$ cat src/rtl/rgb_uart_pkg.sv
// Shared types and constants for the RGB hex-frame UART receiver.
// Receive-side mirror of the transmit-side encoding.
package rgb_uart_pkg;

    typedef enum logic {
        IDLE    = 1'b0,
        COLLECT = 1'b1
    } state_t;

    localparam logic [7:0] ASCII_CR  = 8'h0D;
    localparam logic [7:0] ASCII_LF  = 8'h0A;
    localparam logic [7:0] ASCII_0   = 8'h30;
    localparam logic [7:0] ASCII_9   = 8'h39;
    localparam logic [7:0] ASCII_UCA = 8'h41;
    localparam logic [7:0] ASCII_UCF = 8'h46;
    localparam logic [7:0] ASCII_LCA = 8'h61;
    localparam logic [7:0] ASCII_LCF = 8'h66;

    localparam int FRAME_DIGITS           = 6;
    localparam int DEFAULT_TIMEOUT_CYCLES = 50_000_000;

endpackage

$ cat src/rtl/hex_decode.sv
// ASCII hex digit to nibble decoder, purely combinational.
// Accepts 0-9, A-F and a-f; anything else clears is_hex.
module hex_decode
    import rgb_uart_pkg::*;
(
    input  logic [7:0] ch,
    output logic [3:0] nib,
    output logic       is_hex
);

    logic dig;
    logic up;
    logic lo;

    assign dig = (ch >= ASCII_0)   && (ch <= ASCII_9);
    assign up  = (ch >= ASCII_UCA) && (ch <= ASCII_UCF);
    assign lo  = (ch >= ASCII_LCA) && (ch <= ASCII_LCF);

    // Letters: low nibble of 'A'/'a' is 1, so +9 maps them onto 10..15
    always_comb begin
        nib    = 4'd0;
        is_hex = 1'b0;
        unique case (1'b1)
            dig: begin
                nib    = ch[3:0];
                is_hex = 1'b1;
            end
            up, lo: begin
                nib    = ch[3:0] + 4'd9;
                is_hex = 1'b1;
            end
            default: ;
        endcase
    end

endmodule

$ cat src/rtl/rgb_hex_rx.sv
// Collects six ASCII hex digits into an RGB triple.
// Aborts a partial frame on a bad character or an idle timeout.
module rgb_hex_rx
    import rgb_uart_pkg::*;
#(
    parameter int TIMEOUT_CYCLES = DEFAULT_TIMEOUT_CYCLES
) (
    input  logic       clk,
    input  logic       rst_n,
    input  logic [7:0] rxdata,
    input  logic       rxvalid,
    output logic [7:0] r,
    output logic [7:0] g,
    output logic [7:0] b,
    output logic       done,
    output logic       err,
    output logic       busy
);

    localparam int TW = (TIMEOUT_CYCLES > 2) ? $clog2(TIMEOUT_CYCLES) : 1;
    localparam logic [TW-1:0] TMAX = TW'(TIMEOUT_CYCLES - 1);
    localparam logic [2:0]    LAST = 3'(FRAME_DIGITS - 1);

    state_t        state;
    state_t        state_n;
    logic [2:0]    count;
    logic [23:0]   shreg;
    logic [23:0]   asm_w;
    logic [TW-1:0] tcnt;
    logic [3:0]    nib;
    logic          is_hex;
    logic          is_eol;
    logic          shift;
    logic          timeout;
    logic          done_d;
    logic          err_d;

    hex_decode u_dec (
        .ch     (rxdata),
        .nib    (nib),
        .is_hex (is_hex)
    );

    assign is_eol  = (rxdata == ASCII_CR) || (rxdata == ASCII_LF);
    assign shift   = rxvalid && is_hex;
    assign asm_w   = {shreg[19:0], nib};
    assign timeout = (state == COLLECT) && !rxvalid && (tcnt == TMAX);
    assign busy    = (state == COLLECT);

    always_ff @(posedge clk or negedge rst_n) begin
        if (!rst_n) begin
            state <= IDLE;
        end else begin
            state <= state_n;
        end
    end

    always_comb begin
        state_n = state;
        unique case (state)
            IDLE: begin
                if (shift) state_n = COLLECT;
            end
            COLLECT: begin
                if (rxvalid) begin
                    if (!is_hex || count == LAST) state_n = IDLE;
                end else if (timeout) begin
                    state_n = IDLE;
                end
            end
            default: state_n = IDLE;
        endcase
    end

    // A received byte always takes priority over a same-cycle timeout
    always_comb begin
        done_d = 1'b0;
        err_d  = 1'b0;
        unique case (state)
            IDLE: begin
                err_d = rxvalid && !is_hex && !is_eol;
            end
            COLLECT: begin
                done_d = shift && (count == LAST);
                err_d  = (rxvalid && !is_hex) || timeout;
            end
            default: ;
        endcase
    end

    always_ff @(posedge clk or negedge rst_n) begin
        if (!rst_n) begin
            count <= 3'd0;
            shreg <= 24'd0;
            tcnt  <= '0;
            r     <= 8'd0;
            g     <= 8'd0;
            b     <= 8'd0;
            done  <= 1'b0;
            err   <= 1'b0;
        end else begin
            done <= done_d;
            err  <= err_d;
            if (done_d) begin
                r <= asm_w[23:16];
                g <= asm_w[15:8];
                b <= asm_w[7:0];
            end
            if (state_n == IDLE) begin
                count <= 3'd0;
                shreg <= 24'd0;
            end else if (shift) begin
                count <= count + 3'd1;
                shreg <= asm_w;
            end
            if (rxvalid || state == IDLE || timeout) begin
                tcnt <= '0;
            end else begin
                tcnt <= tcnt + TW'(1);
            end
        end
    end

endmodule

$ cat config.mk
export PLATFORM = asap7
export DESIGN_NAME = rgb_hex_rx
export DESIGN_NICKNAME = d
export VERILOG_FILES = /design/src/rtl/rgb_uart_pkg.sv /design/src/rtl/hex_decode.sv /design/src/rtl/rgb_hex_rx.sv
export SDC_FILE = /design/constraint.sdc
export NUM_CORES = 1
export LEC_CHECK = 0
export BUFFER_PORTS_ARGS = -buffer_cell BUFx2_ASAP7_75t_R
export CORE_ASPECT_RATIO = 1.1
export CORE_MARGIN = 1
export CORE_UTILIZATION = 30
export CORNER = BC
export DETAILED_ROUTE_END_ITERATION = 7
export HOLD_SLACK_MARGIN = 15.0
export SLEW_MARGIN = 20
export SYNTH_ARGS = -nofsm -noshare
export SYNTH_HDL_FRONTEND = slang
export SYNTH_HIERARCHICAL = 1
export SYNTH_MINIMUM_KEEP_SIZE = 0
export SYNTH_SLANG_ARGS = --single-unit
export TNS_END_PERCENT = 30
$ cat constraint.sdc
# times in ps, capacitances in fF
create_clock -name clk -period 250 [get_ports clk]
set_input_delay 25 -clock clk [delete_from_list [all_inputs] [get_ports clk]]
set_output_delay 25 -clock clk [all_outputs]
set_load 5 [all_outputs]
==> impl_metrics.env, run 1 <==
export IMPL_startpoint_type="flop"
export IMPL_final_core_util_pct=37.2
export IMPL_crit_type="reg -> reg"
export IMPL_fmax_mhz=4150
export IMPL_num_antenna_cells=0
export IMPL_clockBufferDepth=2
export IMPL_final_antenna_net_count=0
export IMPL_async_flop_share_pct=100
export IMPL_yosysWarnings=33
export IMPL_drive_gt1_share_pct=29.1
export IMPL_num_nets_final=474
export IMPL_worst_slew_pin_transition_ps=87.4
export IMPL_finalCriticalPeriod_ps=241
export IMPL_routedWlPerCell_um=1.65
export IMPL_power_frac_clock_pct=50.0
export IMPL_wl_um=940
export IMPL_m4_length_um=65
export IMPL_drtPass1Iterations=2
export IMPL_crit_slowest_cell="DFFASRHQNx1"
export IMPL_grtUsageTotal_pct=5.25
export IMPL_finClkSkew_ps=2.72
export IMPL_fp_dieW_um=14.6
export IMPL_core_um2=173
export IMPL_p_total_uw=660
export IMPL_cp_num_buf_inv=3
export IMPL_r2r_setup_slack_ps=9
export IMPL_worst_hold_slack_ps=21.4
export IMPL_dieHeight_um=15.9
export IMPL_drt_vias_per_instance=6.06
export IMPL_grt_pass1_wl_mm=1.54
export IMPL_required_ps=286
export IMPL_worstPathMaxFanout=9
export IMPL_ys_flop_type="DFFASRHQNx1"
export IMPL_mostFrequentLayoutCells="DFFASRHQNx1 (76), TIEHIx1 (76), BUFx2 (50)"
export IMPL_p_comb_share_pct=10.5
export IMPL_avgSynthCellArea_um2=0.160
export IMPL_rsz0062_at_grt="no"
export IMPL_endpoint_kind="flop"
export IMPL_slew_violations=0
export IMPL_max_slew_margin_rel_pct=72.7
export IMPL_clock_latency_ps=47
export IMPL_maxCapViolations=0
export IMPL_cts_tree="done"
export IMPL_seq_area_frac_synth_pct=55.0
export IMPL_clk_pin_slew_ps=17
export IMPL_ir_worst_vdd_mv=2.37
export IMPL_post_route_drc_count=0
export IMPL_post_cts_setup_buffer_count=0
export IMPL_io_buffer_count=37
export IMPL_path_cells="OR5x1, BUFx3, OR3x2, OR4x2, BUFx3, OA21x2, NOR2x1, BUFx2"
export IMPL_synth_distinct_cells=33
export IMPL_clock_sinks=76
export IMPL_overflow=0
export IMPL_status="finished clean"
export IMPL_area_growth_pct=22.6
export IMPL_r2r_end="err$_DFF_PN0_"
export IMPL_intPower_uw=457
export IMPL_critPathMaxStageDelay_ps=50
export IMPL_crit_family="simple AND/OR/NAND/NOR gates"
export IMPL_hold_viol_final=0
export IMPL_netSwitchingPower_uw=203
export IMPL_die_area_um2=231
export IMPL_start_util_pct=30.3
export IMPL_pin_count=38
export IMPL_cpMostUsedCell="BUFx3"
export IMPL_drt_initial_drc_count=72
export IMPL_ctsResizeCount=0
export IMPL_dp_hpwl_um=659
export IMPL_htree_levels=3
export IMPL_dr_wl_m3_um=456
export IMPL_p_per_area_mw_per_mm2=10300
export IMPL_timing_final_crit_share_pct=96.4
export IMPL_gp_congestion=0.524
export IMPL_cts_hold_buf=9
export IMPL_vias=3452
export IMPL_r2r_cells=8
export IMPL_p_sw_share_pct=30.7
export IMPL_cts_root_buf="BUFx4"
export IMPL_wl_m2_um=393
export IMPL_finalSetupViolCount=0
export IMPL_ys_ff_latch=76
export IMPL_num_rows=51
export IMPL_timing_rr_start="tcnt[2]$_DFF_PN0_"
export IMPL_synthCells=328
export IMPL_synth_cell_area_um2=52.3
export IMPL_hold_class="in -> async"
export IMPL_tns_ps=0
export IMPL_grt_max_degree=33
export IMPL_arrival_ps=278
export IMPL_cts_buffers=9
export IMPL_leakagePower_uw=0.0293
export IMPL_grt_pass1_vias=3248
export IMPL_power_frac_seq_pct=39.5
[area by class of cell]
cell class              instances  area [µm²]
flip-flops and latches         76        28.8
well taps                     102        2.97
tie cells                      76        3.32
clock buffers                  16        1.85
repair buffers                 63        4.90
inverters                      42        1.84
multi-input cells             195        20.5
fillers                       854         108
[metal layers]
metal,global-route usage [%],vias up,share of wire [%]
M1,-,1312,-
M2,11.7,1981,42
M3,10.1,133,49
M4,1.93,26,6.9
M5,2.05,0,2.6
M6,0,0,0
M7,0,-,0
[per-stage QoR]
step	instances	setup WS (ps)	cell area, µm²
CTS	570	11.4	64.2
finish	570	8.89	64.2
global route	570	4.02	64.2
detailed placement	545	18.5	61.7
global placement	545	20.9	61.7
floorplan	403	13.1	55.6
[worst register-to-register path: stages (launching register included)]
cell	delay, ps
DFFASRHQNx1	50
OR5x1	38
BUFx3	19
OR3x2	26
OR4x2	38
BUFx3	22
OA21x2	19
NOR2x1	7
BUFx2	13
[power groups by stage]
stage	sequential (µW)	clock [µW]	combinational, µW
3_5_place_dp	268	0	66.5
4_1_cts	261	335	69.9
3_3_place_gp	268	0	65.8
5_1_grt	261	348	73.7
6_report	261	330	69.5
2_1_floorplan	268	0	42.5
[state kept, by name (all words and copies together) (netlist names)]
register and cells:
err 1, r 8, done 1, busy 1, shreg 20, count 3, b 8, tcnt 26
g 8
[worst max path at each step]
stage	from	slack, ps	end	cells after the start
detailed placement	tcnt[2]$_DFF_PN0_	18	tcnt[14]$_DFF_PN0_	6
global route	tcnt[2]$_DFF_PN0_	4	err$_DFF_PN0_	8
finish	tcnt[2]$_DFF_PN0_	9	err$_DFF_PN0_	8
CTS	tcnt[2]$_DFF_PN0_	11	err$_DFF_PN0_	8
floorplan	tcnt[0]$_DFF_PN0_	13	tcnt[14]$_DFF_PN0_	6
global placement	tcnt[2]$_DFF_PN0_	21	tcnt[16]$_DFF_PN0_	6
[logic make-up after synthesis]
| group | count (synthesis) | synth area share, % |
|---|---|---|
| simple gates | 117 | 20.5 |
| other cells | 1 | 0.0836 |
| flops | 76 | 55.0 |
| compound gates | 69 | 15.8 |
| buf+inv | 56 | 5.77 |
| xor+xnor | 9 | 2.76 |
[synthesized netlist by cell type, drive strengths merged, types with 2 or more instances]
cell type	number	area, µm²
DFFASRHQN	76	28.8
INV	42	1.84
NAND2	30	2.68
AND3	23	2.01
OA21	22	2.25
OR3	18	1.59
OAI22	16	2.33
BUF	14	1.18
OR4	14	1.44
AND2	12	1.11
OAI21	11	1.28
AO21	8	0.700
NOR2	8	0.700
XOR2	8	1.28
OR2	5	0.437
AND4	4	0.423
AO32	4	0.467
AO22	2	0.262
AO31	2	0.467
OA211	2	0.233
OR5	2	0.233
Power figures use the tool's default switching activity.
==> run 2, diff against run 1 <==
--- a/config.mk
+++ b/config.mk
@@ -12,6 +12,7 @@
 export CORNER = BC
 export DETAILED_ROUTE_END_ITERATION = 7
 export HOLD_SLACK_MARGIN = 15.0
+export MAX_ROUTING_LAYER = M5
 export SLEW_MARGIN = 20
 export SYNTH_ARGS = -nofsm -noshare
 export SYNTH_HDL_FRONTEND = slang
==> run 2 against run 1 <==
Compared with the run above:
- global-route usage rose by 1.6 points
- critical path type unchanged
- utilization barely moved
- largest power group unchanged
- final cell count decreased by 0.18%
- sequential share of layout area hardly changed
- highest routed layer unchanged
- register-to-register slack about the same
==> impl_metrics.env, run 2 (synthesis results as in run 1) <==
export IMPL_status="finished clean"
export IMPL_slew_violations=0
export IMPL_worst_slew_pin_transition_ps=86.1
export IMPL_hold_class="in -> reg"
export IMPL_ctsResizeCount=0
export IMPL_arrival_ps=283
export IMPL_required_ps=293
export IMPL_m4_length_um=64
export IMPL_crit_family="simple AND/OR/NAND/NOR gates"
export IMPL_drt_initial_drc_count=91
export IMPL_dp_hpwl_um=664
export IMPL_num_rows=51
export IMPL_grt_use_m2_pct=12.3
export IMPL_cts_tree="done"
export IMPL_path_depth=6
export IMPL_wl_um=931
export IMPL_pin_count=38
export IMPL_grt_pass1_wl_mm=1.55
export IMPL_r2r_end="tcnt[16]$_DFF_PN0_"
export IMPL_fmax_mhz=4160
export IMPL_clock_latency_ps=47
export IMPL_vias=3445
export IMPL_area_growth_pct=22.5
export IMPL_mostFrequentLayoutCells="DFFASRHQNx1 (76), TIEHIx1 (76), BUFx2 (49)"
export IMPL_grt_busiest_layer="M2"
export IMPL_timing_rr_start="tcnt[2]$_DFF_PN0_"
export IMPL_finClkSkew_ps=2.59
export IMPL_use_m4_pct=1.48
export IMPL_core_um2=173
export IMPL_dieHeight_um=15.9
export IMPL_die_area_um2=231
export IMPL_drt_vias_per_instance=6.05
export IMPL_worstPathMaxFanout=22
export IMPL_reg_top3="tcnt (26), shreg (20)"
export IMPL_post_route_drc_count=0
export IMPL_cp_num_buf_inv=1
export IMPL_post_cts_setup_buffer_count=0
export IMPL_finalSetupViolCount=0
export IMPL_final_antenna_net_count=0
export IMPL_rsz0062_at_grt="no"
export IMPL_finalCriticalPeriod_ps=240
export IMPL_gp_congestion=0.569
export IMPL_io_buffer_count=37
export IMPL_startpoint_type="flop"
export IMPL_m3_usage_pct=9.84
export IMPL_drive_gt1_share_pct=28.9
export IMPL_clk_pin_slew_ps=17
export IMPL_tns_ps=0
export IMPL_largest_register="tcnt"
export IMPL_p_per_area_mw_per_mm2=10300
export IMPL_cp_endpoint="tcnt[16]$_DFF_PN0_"
export IMPL_ir_worst_vdd_mv=3.55
export IMPL_overflow=0
export IMPL_path_cells="OR5x1, BUFx3, OR3x2, OR4x2, AND2x4, OA211x2"
export IMPL_num_nets_final=473
export IMPL_grt_pass1_vias=3313
export IMPL_p_total_uw=661
export IMPL_multi_input_area_um2=20.5
export IMPL_seqCellArea_um2=28.8
export IMPL_crit_slowest_cell="DFFASRHQNx1"
export IMPL_cts_buffers=9
export IMPL_cts_root_buf="BUFx4"
export IMPL_grt_max_degree=33
export IMPL_cp_startpoint="tcnt[2]$_DFF_PN0_"
export IMPL_clock_sinks=76
export IMPL_fp_dieW_um=14.6
export IMPL_worst_hold_slack_ps=21.6
export IMPL_clockBufferDepth=2
export IMPL_fill_cells=836
export IMPL_critPathMaxStageDelay_ps=50
export IMPL_wl_m2_um=387
export IMPL_max_slew_margin_rel_pct=73.1
export IMPL_htree_levels=3
export IMPL_num_antenna_cells=0
export IMPL_r2r_setup_slack_ps=10
export IMPL_drtPass1Iterations=3
export IMPL_endpoint_kind="flop"
export IMPL_r2r_cells=6
export IMPL_timing_final_crit_share_pct=96.1
export IMPL_dr_wl_m3_um=445
export IMPL_crit_type="reg -> reg"
export IMPL_grtUsageTotal_pct=6.87
export IMPL_leakagePower_uw=0.0292
export IMPL_hold_viol_final=0
export IMPL_largest_reg_flops=26
export IMPL_routedWlPerCell_um=1.64
export IMPL_start_util_pct=30.3
export IMPL_maxCapViolations=0
==> run 2: final cells by class <==
cell class / instances / share of cell area [%]
well taps: 102 / 4.64
multi-input cells: 195 / 31.9
repair buffers: 62 / 7.50
tie cells: 76 / 5.18
clock buffers: 16 / 2.96
inverters: 42 / 2.86
flip-flops and latches: 76 / 44.9
==> run 2: worst min-delay path by stage <==
| stage | startpoint | end | slack, ps | cells past startpoint |
|---|---|---|---|---|
| final | rxdata[6] | shreg[1]$_DFFE_PN0P_ | 22 | 4 |
| after global placement | rst_n | tcnt[22]$_DFF_PN0_ | 38 | 1 |
| after global routing | rxdata[6] | shreg[1]$_DFFE_PN0P_ | 20 | 4 |
| after CTS | rxdata[6] | shreg[1]$_DFFE_PN0P_ | 20 | 4 |
| after floorplan | rst_n | b[0]$_DFFE_PN0P_ | 8 | 0 |
| after detailed placement | rst_n | tcnt[22]$_DFF_PN0_ | 38 | 1 |
==> run 2: worst reg2reg max path: cells and delay by family (launching register included) <==
family / cells / stage delay (ps)
buffers and inverters: 1 / 19
AOI/OAI and AO/OA: 1 / 42
and+or+nand+nor: 4 / 126
DFF: 1 / 50
==> run 2: timing repair <==
action / in CTS / in global routing
setup endpoints to repair: 0 / 0
hold buffers: 9 / 0
endpoints found under the hold margin: 29 / 0
==> run 2: through the flow <==
step	util, %	worst slack (ps)	instance area (µm²)	instances
3_5_place_dp	35.7	17.4	61.6	544
5_1_grt	37.2	2.33	64.1	569
4_1_cts	37.2	9.58	64.1	569
6_report	37.2	9.65	64.1	569
3_3_place_gp	35.7	21.0	61.6	544
2_1_floorplan	-	13.1	55.6	403
==> run 2: per-layer routing <==
| metal | vias up | share of wire, % |
|---|---|---|
| M4 | 28 | 6.9 |
| M3 | 150 | 48 |
| M6 | 0 | 0 |
| M5 | 0 | 3.5 |
| M1 | 1310 | - |
| M7 | - | 0 |
| M2 | 1957 | 42 |
==> run 2: power by group <==
part           switching [µW]  internal (µW)  total [µW]
Clock                     150            181         331
Sequential               2.45            259         261
Combinational            47.7           21.1        68.8
